### config.mk
export PLATFORM = ihp-sg13g2
export DESIGN_NAME = microseq_ctrl_flat
export DESIGN_NICKNAME = d
export VERILOG_FILES = /design/src/rtl/microseq_ctrl_if.sv /design/src/rtl/microseq_ctrl.sv /design/src/flat_wrapper.sv
export SDC_FILE = /design/constraint.sdc
export NUM_CORES = 2
export LEC_CHECK = 0
export ABC_AREA = 1
export ABC_CLOCK_PERIOD_IN_PS = 2300
export BUFFER_PORTS_ARGS = -buffer_cell sg13g2_buf_2
export CAP_MARGIN = 20
export CORE_ASPECT_RATIO = 1.25
export CORE_MARGIN = 20
export CORE_UTILIZATION = 47
export CTS_CLUSTER_DIAMETER = 200
export DETAILED_ROUTE_END_ITERATION = 12
export PLACE_DENSITY = 0.76
export SLEW_MARGIN = 20
export SYNTH_ARGS = -nofsm -noshare
export SYNTH_HDL_FRONTEND = slang
export SYNTH_SLANG_ARGS = --single-unit
### constraint.sdc
create_clock -name clk -period 2.3 [get_ports clk]
set_input_delay 0.69 -clock clk [delete_from_list [all_inputs] [get_ports clk]]
set_output_delay 0.69 -clock clk [all_outputs]
set_load 0.1 [all_outputs]
### src/rtl/microseq_ctrl_if.sv
// Bus bundle for microseq_ctrl: program/run controls, microcode write port and control-word outputs.
// The icount signal exists only when CU_INSTR_COUNT_EN is defined.
interface microseq_ctrl_if #(
    parameter int OPW   = 4,
    parameter int STEPS = 6,
    parameter int CW    = 16
);
    localparam int SW = $clog2(STEPS);

    logic                pmode;
    logic [OPW-1:0]      instr;
    logic                run_en;
    logic                uc_we;
    logic [OPW+SW-1:0]   uc_addr;
    logic [CW-1:0]       uc_wdata;
    logic [CW-1:0]       ctrl;
    logic [SW-1:0]       step;
    logic                halted;
`ifdef CU_INSTR_COUNT_EN
    logic [15:0]         icount;

    modport master (
        output pmode, instr, run_en, uc_we, uc_addr, uc_wdata,
        input  ctrl, step, halted, icount
    );
    modport slave (
        input  pmode, instr, run_en, uc_we, uc_addr, uc_wdata,
        output ctrl, step, halted, icount
    );
`else
    modport master (
        output pmode, instr, run_en, uc_we, uc_addr, uc_wdata,
        input  ctrl, step, halted
    );
    modport slave (
        input  pmode, instr, run_en, uc_we, uc_addr, uc_wdata,
        output ctrl, step, halted
    );
`endif
endinterface

### src/rtl/microseq_ctrl.sv
// Microcoded control unit: writable {opcode, step} store, T-state sequencer, PROG/RUN/HALT modes.
// Optional retired-instruction counter enabled by defining CU_INSTR_COUNT_EN.
module microseq_ctrl #(
    parameter int OPW   = 4,
    parameter int STEPS = 6,
    parameter int CW    = 16
) (
    input  logic          clk,
    input  logic          clr,
    microseq_ctrl_if.slave bus
);
    localparam int SW    = $clog2(STEPS);
    localparam int DEPTH = 2 ** (OPW + SW);
    localparam logic [SW-1:0] LAST = SW'(STEPS - 1);

    typedef enum logic [1:0] {PROG, RUN, HALT} state_t;

    state_t        state;
    logic [SW-1:0] step_q;
    logic          halted_q;
    logic [CW-1:0] uc [DEPTH];
    logic [CW-1:0] word;
    logic          wrap_evt;

    // Store has no reset so microcode survives clr.
    always_ff @(posedge clk) begin
        if (state == PROG && bus.uc_we) begin
            uc[bus.uc_addr] <= bus.uc_wdata;
        end
    end

    assign word     = uc[{bus.instr, step_q}];
    assign wrap_evt = (state == RUN) && !bus.pmode && bus.run_en && !word[CW-2]
                      && (word[CW-1] || step_q == LAST);

    assign bus.ctrl   = (state == RUN) ? word : '0;
    assign bus.step   = step_q;
    assign bus.halted = halted_q;

    always_ff @(posedge clk or posedge clr) begin
        if (clr) begin
            state    <= PROG;
            step_q   <= '0;
            halted_q <= 1'b0;
        end else begin
            case (state)
                PROG: begin
                    step_q   <= '0;
                    halted_q <= 1'b0;
                    if (!bus.pmode) begin
                        state <= RUN;
                    end
                end
                RUN: begin
                    if (bus.pmode) begin
                        state  <= PROG;
                        step_q <= '0;
                    end else if (bus.run_en) begin
                        if (word[CW-2]) begin
                            state    <= HALT;
                            halted_q <= 1'b1;
                        end else if (wrap_evt) begin
                            step_q <= '0;
                        end else begin
                            step_q <= step_q + SW'(1);
                        end
                    end
                end
                HALT: begin
                    if (bus.pmode) begin
                        state    <= PROG;
                        step_q   <= '0;
                        halted_q <= 1'b0;
                    end
                end
                default: begin
                    state    <= PROG;
                    step_q   <= '0;
                    halted_q <= 1'b0;
                end
            endcase
        end
    end

`ifdef CU_INSTR_COUNT_EN
    logic [15:0] icount_q;

    // Any edge that lands in PROG (held there or entering via pmode) zeroes the count.
    always_ff @(posedge clk or posedge clr) begin
        if (clr) begin
            icount_q <= '0;
        end else if (state == PROG || bus.pmode) begin
            icount_q <= '0;
        end else if (wrap_evt && icount_q != '1) begin
            icount_q <= icount_q + 16'd1;
        end
    end

    assign bus.icount = icount_q;
`else
    // Default build carries no instruction counter.
`endif

endmodule
### src/flat_wrapper.sv
// flat-port wrapper written by rule: the top's interface ports become plain ports
module microseq_ctrl_flat 
#(
    parameter int OPW   = 4,
    parameter int STEPS = 6,
    parameter int CW    = 16
)
  (clk, clr, bus_pmode, bus_instr, bus_run_en, bus_uc_we, bus_uc_addr, bus_uc_wdata, bus_ctrl, bus_step, bus_halted);
  microseq_ctrl_if #(.OPW(OPW), .STEPS(STEPS), .CW(CW)) bus_i ();
  input  logic clk;
  input  logic clr;
  input wire logic [$bits(bus_i.pmode)-1:0] bus_pmode;
  input wire logic [$bits(bus_i.instr)-1:0] bus_instr;
  input wire logic [$bits(bus_i.run_en)-1:0] bus_run_en;
  input wire logic [$bits(bus_i.uc_we)-1:0] bus_uc_we;
  input wire logic [$bits(bus_i.uc_addr)-1:0] bus_uc_addr;
  input wire logic [$bits(bus_i.uc_wdata)-1:0] bus_uc_wdata;
  output wire logic [$bits(bus_i.ctrl)-1:0] bus_ctrl;
  output wire logic [$bits(bus_i.step)-1:0] bus_step;
  output wire logic [$bits(bus_i.halted)-1:0] bus_halted;
  assign bus_i.pmode = bus_pmode;
  assign bus_i.instr = bus_instr;
  assign bus_i.run_en = bus_run_en;
  assign bus_i.uc_we = bus_uc_we;
  assign bus_i.uc_addr = bus_uc_addr;
  assign bus_i.uc_wdata = bus_uc_wdata;
  assign bus_ctrl = bus_i.ctrl;
  assign bus_step = bus_i.step;
  assign bus_halted = bus_i.halted;
  microseq_ctrl #(.OPW(OPW), .STEPS(STEPS), .CW(CW)) u_core (.clk(clk), .clr(clr), .bus(bus_i));
endmodule
### Yosys cells after proc, flatten, opt, wreduce, memory -nomap -nowiden

Memory sizes are Yosys's and may differ from the RTL's.
Index checks and enable logic that the tools add are counted.

* add/sub/neg operators: 1
* equality and inequality tests: 11
* mux-type cells: 20
* reduce and logical (&&, ||, !) cells: 12

Operators by type and width (number)
* 2-to-1 mux 16 bit: 1
* 2-to-1 mux 3 bit: 5
* 2-to-1 mux 2 bit: 5
* inequality test 2 bit (second input constant): 4
* AND reduction 4 bit: 2
* 2-to-1 mux 1 bit: 6
* inequality test 3 bit (second input constant): 2
* one-hot mux 2 bit (3 select lines): 1
* one-hot mux 3 bit (2 select lines): 1
* logical AND 1 bit: 5
* adder 3 x 1 -> 3 bit (second input constant): 1
* == test 3 bit (second input constant): 1
* inequality test 3 x 2 -> 1 bit (second input constant): 1
* AND reduction 3 bit: 1
* == test 2 x 1 -> 1 bit (second input constant): 1
* == test 2 bit (second input constant): 1
* zero test 1 bit: 2
* zero test 2 bit: 1
* inequality test 2 x 1 -> 1 bit (second input constant): 1
* one-hot mux 1 bit (2 select lines): 1
* logical OR 1 bit: 1

* register bits: 6
* memory bits (writable): 2048
* input port bits: 32
* output and inout port bits: 20
* word-level logic and storage cells: 48
* memories: 1

Memories
* u_core.uc: depth 128, bits a word 16, read ports 1, clocked after memory_dff 0, wr ports 1, RTL line microseq_ctrl.sv:21 `logic [CW-1:0] uc [DEPTH];`

### Longest topological paths before layout

* depth in word-level cells: 10
* depth in mapped cells: 19
* mapped depth without buffers: 15

### Worst setup path before layout

Ideal clock, no wire load.

* kind: register to output
* start: register u_core.step_q[1] (netlist: u_core.bus.step[1])
* end: output port bus_ctrl[5]
* arrival: 2.301 ns
* data required time: 1.610 ns
* slack: -0.691 ns
* cell stages (with the launch flop): 18
* path buffers: 7
* cell sequence: dfrbpq_1 > buf_16 > inv_16 > nor2_2 > buf_8 > buf_16 > buf_16 > buf_16 > buf_16 > buf_16 > a21oi_1 > nand3_1 > a21oi_1 > nor3_1 > nor3_1 > o21ai_1 > nand2_1 > a21oi_1

* longest elaborated chain between the ends: 2

Ends and longest elaborated chain
* start, declared: RTL line microseq_ctrl.sv:19 `logic [SW-1:0] step_q;`
* start signal, assigned: RTL line microseq_ctrl.sv:65 `step_q <= step_q + SW'(1);`
* memory (128 x 16 bit)
* 2-to-1 mux 16 bit: RTL line microseq_ctrl.sv:36 `assign bus.ctrl = (state == RUN) ? word : '0;`
* end, declared: RTL line flat_wrapper.sv:18 `output wire logic [$bits(bus_i.ctrl)-1:0] bus_ctrl;`

Every way passes these cells.

### Worst setup path in the final report

* start: register u_core.step_q[1] (netlist: u_core.bus.step[1])
* end: output port bus_ctrl[12]

The elaborated chain is that of the path after synthesis.

==> metrics.txt <==
# TYPE chip_impl_metric gauge
chip_impl_metric{name="final_period_minus_worst_setup_slack",unit="ns"} 3.31
chip_impl_metric{name="clkTransAtPathRegs",unit="ns"} 0.02
chip_impl_info{name="status",value="complete, but fails checks"} 1
chip_impl_info{name="failing_checks",value="max-fanout violations, negative setup slack"} 1
chip_impl_metric{name="fp-row-count",unit=""} 182
chip_impl_metric{name="route.detailed.vias_per_inst",unit=""} 6.23
chip_impl_metric{name="worst-endpoint-required",unit="ns"} 1.61
chip_impl_metric{name="cts_buffer_depth",unit=""} 4
chip_impl_metric{name="grt_start_max_net_pins",unit=""} 17
chip_impl_info{name="rsz0062_at_grt",value="true"} 1
chip_impl_info{name="synthMostInstantiatedCell",value="sg13g2_nand2_1"} 1
chip_impl_info{name="worst_hold_path_class",value="reg -> reg"} 1
chip_impl_metric{name="worst_skew_pair_latency",unit="ns"} 0.46
chip_impl_metric{name="fmax",unit="MHz"} 302
chip_impl_metric{name="timing.final.crit_share",unit="%"} 144
chip_impl_metric{name="cts.htree.levels",unit=""} 6
chip_impl_metric{name="fin_worst_skew",unit="ns"} 0.0122
chip_impl_metric{name="port_buffers",unit=""} 51
chip_impl_metric{name="worst_case_vdd_ir_drop",unit="mV"} 15.3
chip_impl_metric{name="synth.yosys.warnings",unit=""} 1
chip_impl_metric{name="mapped_avg_cell_area",unit="um^2"} 16.6
chip_impl_metric{name="synthToLayoutAreaGrowth",unit="%"} 23.8
chip_impl_metric{name="setup-tns-final",unit="ns"} -15.23
chip_impl_metric{name="seqCellArea",unit="mm^2"} 0.101
chip_impl_info{name="worst-setup-path-type",value="reg -> out"} 1
chip_impl_metric{name="synth_seq_area_share",unit="%"} 55.5
chip_impl_metric{name="place_area",unit="mm^2"} 0.206
chip_impl_metric{name="boundaryPins",unit=""} 52
chip_impl_info{name="end_kind",value="primary output"} 1
chip_impl_metric{name="routed_wire_length_per_instance",unit="um"} 31.3
chip_impl_metric{name="global_route_wire_length_before_repair",unit="mm"} 654
chip_impl_metric{name="fill_cells",unit=""} 19600
chip_impl_metric{name="setup_violations",unit=""} 20
chip_impl_metric{name="placeableCoreArea",unit="mm^2"} 0.382
chip_impl_metric{name="yosysUniqueCellTypes",unit=""} 31
chip_impl_metric{name="chipHeight",unit="um"} 734
chip_impl_metric{name="tritoncts.num_buffers",unit=""} 338
chip_impl_metric{name="timing.critical_path.fanout_max",unit=""} 8
chip_impl_metric{name="grt_antenna_before_repair",unit=""} 3
chip_impl_metric{name="design.die.area",unit="mm^2"} 0.437
chip_impl_metric{name="wl_metal3",unit="mm"} 182
chip_impl_info{name="synthTopCellsByCount",value="2545 x sg13g2_nand2_1, 2179 x sg13g2_o21ai_1, 2054 x sg13g2_dfrbpq_1"} 1
chip_impl_metric{name="detailedRoute.firstPassIterationCount",unit=""} 5
chip_impl_metric{name="maxCapViolCount",unit=""} 0
chip_impl_metric{name="final_max_slew_viols",unit=""} 0
chip_impl_metric{name="ant_nets",unit=""} 0
chip_impl_metric{name="grt_resource_usage_total",unit="%"} 12.9
chip_impl_metric{name="drive_above_1_share",unit="%"} 11.2
chip_impl_info{name="synthTopCellsByArea",value="sg13g2_dfrbpq_1 56%, sg13g2_o21ai_1 11%, sg13g2_nand2_1 10%"} 1
chip_impl_metric{name="power.static_leakage",unit="nW"} 11400
chip_impl_metric{name="drt_metal2_wl",unit="mm"} 226
chip_impl_metric{name="worst_pin_slew",unit="ns"} 0.607
chip_impl_metric{name="initial_core_util",unit="%"} 47.5
chip_impl_metric{name="finalHoldWorstSlack",unit="ns"} 0.282
chip_impl_metric{name="worst_ep_arrival_time",unit="ns"} 2.62
chip_impl_metric{name="synth-seq-cells",unit=""} 2054
chip_impl_info{name="cts.root.buffer_cell",value="sg13g2_buf_16"} 1
chip_impl_metric{name="fanout_violations",unit=""} 1
chip_impl_info{name="synth_flop_cell",value="sg13g2_dfrbpq_1"} 1
chip_impl_info{name="cts_tree",value="built"} 1
chip_impl_metric{name="die_x",unit="um"} 595
chip_impl_metric{name="grt_pass1_vias",unit=""} 85000
chip_impl_info{name="synth.largest_area_cell",value="sg13g2_dfrbpq_1"} 1
chip_impl_metric{name="floorplan.tapcells",unit=""} 0
chip_impl_metric{name="synthCells",unit=""} 10900
chip_impl_metric{name="final_design_area_no_fill",unit="mm^2"} 0.224
chip_impl_metric{name="post_synth_instance_area",unit="mm^2"} 0.181
chip_impl_metric{name="finalCoreUtilization",unit="%"} 58.8
chip_impl_info{name="startpoint_types",value="register"} 1
chip_impl_metric{name="power_density_over_cell_area",unit="mW/mm^2"} 438
chip_impl_metric{name="final_critical_path_setup_slack",unit="ns"} -1.01
chip_impl_metric{name="detailroute.wirelength.metal4",unit="mm"} 43.4
chip_impl_metric{name="route.final.wire_length",unit="mm"} 453
chip_impl_metric{name="relSlewSlack",unit="%"} 75.8
chip_impl_metric{name="gp_congestion",unit=""} 0.513
chip_impl_metric{name="detailed_place_hpwl",unit="mm"} 345
chip_impl_metric{name="cell_count_after_placement",unit=""} 14100
chip_impl_metric{name="drc",unit=""} 0
chip_impl_metric{name="routed-via-count",unit=""} 90100
chip_impl_metric{name="clock_sinks",unit=""} 2054
chip_impl_metric{name="multi_input_area",unit="mm^2"} 0.0653
chip_impl_metric{name="cts_hold_bufs",unit=""} 0
chip_impl_metric{name="gr-total-overflow",unit=""} 0
chip_impl_metric{name="number_of_drc_violations_after_detailed_routing_iteration_0",unit=""} 7720
chip_impl_metric{name="final_cells",unit=""} 14500
chip_impl_metric{name="number_of_failing_hold_endpoints_at_the_final_stage",unit=""} 0
chip_impl_metric{name="num-nets-final",unit=""} 14500
chip_impl_metric{name="synth_largest_type_area_fraction",unit="%"} 55.5
[metal layers]
metal	share of wire (%)	track usage [%]	vias to the layer above
Metal1	-	-	43400
Metal2	50	32.7	41900
Metal3	40	18.8	4680
Metal4	9.6	1.35	98
Metal5	0.31	0.0616	-
[stage by stage]
step | setup slack, ns | power [mW]
floorplan | -0.229 | 60.4
global placement | -0.844 | 64.8
detailed placement | -0.828 | 65.0
CTS | -1.15 | 97.7
global route | -1.34 | 101
finish | -1.01 | 98.2
[worst max-delay path, stage by stage (launching register included)]
cell             delay, ns
sg13g2_dfrbpq_2       0.25
sg13g2_nand2_2        0.09
sg13g2_inv_8          0.07
sg13g2_buf_16         0.09
sg13g2_buf_1          0.08
sg13g2_buf_2          0.13
sg13g2_buf_1          0.11
sg13g2_nand2_1        0.04
sg13g2_nand3_1        0.13
sg13g2_nand3_1        0.09
sg13g2_nand3_1        0.19
sg13g2_nand3_1        0.13
sg13g2_nand3_1        0.34
sg13g2_buf_8          0.17
sg13g2_and3_2         0.13
sg13g2_buf_16         0.10
[kinds of logic after synthesis]
| kind of cell | after synthesis | synth area share [%] |
|---|---|---|
| simple gates | 4710 | 21.0 |
| mux | 16 | 0.160 |
| buf+inv | 1307 | 8.62 |
| other cells | 1 | 0.00401 |
| flops | 2054 | 55.5 |
| compound gates | 2849 | 14.7 |
[power breakdown]
part           switching [mW]  internal [mW]
clock network            11.2           21.6
registers                1.02           52.4
logic                    7.08           4.91
[state kept, by name, indices dropped and copies added (netlist names)]
signal and count:
u_core.bus.halted 1, u_core.bus.step 3, u_core.state 2, u_core.uc 2048
[worst paths after layout]
| path | startpoint | endpoint | slack [ns] | cells past startpoint |
|---|---|---|---|---|
| min in group asynchronous | clr | u_core.bus.step[2]$_DFFE_PP0P_ | 0.72 | 2 |
| setup / recovery | u_core.bus.step[1]$_DFFE_PP0P_ | bus_ctrl[12] | -1.01 | 15 |
| setup reg to reg | u_core.bus.step[1]$_DFFE_PP0P_ | u_core.bus.step[1]$_DFFE_PP0P_ | -0.11 | 19 |
| hold reg to reg | u_core.uc[0][8]$_DFFE_PP_ | u_core.uc[0][8]$_DFFE_PP_ | 0.28 | 2 |
| hold / removal | u_core.uc[0][8]$_DFFE_PP_ | u_core.uc[0][8]$_DFFE_PP_ | 0.28 | 2 |
| max in group asynchronous | clr | u_core.bus.step[1]$_DFFE_PP0P_ | 1.55 | 2 |
[placed cells by master (no fill, tap or decap), types with 16 or more instances in the layout]
cell / synthesis / routed
sg13g2_buf_2: 398 / 515
sg13g2_buf_4: 347 / 328
sg13g2_a22oi_1: 167 / 167
sg13g2_a21oi_1: 415 / 381
sg13g2_nand2b_1: 822 / 822
sg13g2_dfrbpq_1: 2054 / 2051
sg13g2_nand3_1: 1128 / 1128
sg13g2_inv_1: 98 / 100
sg13g2_nor3_1: 66 / 50
sg13g2_a21oi_2: 6 / 40
sg13g2_buf_16: 18 / 428
sg13g2_o21ai_1: 2179 / 2179
sg13g2_buf_8: 144 / 243
sg13g2_a221oi_1: 67 / 67
sg13g2_nor3_2: 0 / 16
sg13g2_buf_1: 297 / 1152
sg13g2_nor2_1: 82 / 75
sg13g2_nand2_1: 2545 / 2540
sg13g2_nor2b_1: 26 / 24
sg13g2_tiehi: 1 / 2048
sg13g2_mux2_1: 16 / 16
[final cells by class]
class / instances / share of cell area, %
antenna: 2 / 0.00485
sequential: 2054 / 44.8
timing repair buffer: 2325 / 12.2
tie: 2048 / 6.62
clock inverter: 2 / 0.00485
multi-input combinational: 7575 / 29.1
inverter: 103 / 0.288
clock buffer: 341 / 6.89
[timing repair]
item	CTS	global route
endpoints found under the hold margin	0	0
setup buffers	23	24
endpoints found under the setup margin	24	24
resized for setup	213	93
pin swaps	146	125
Note: power is estimated with default switching activity, not from simulation.
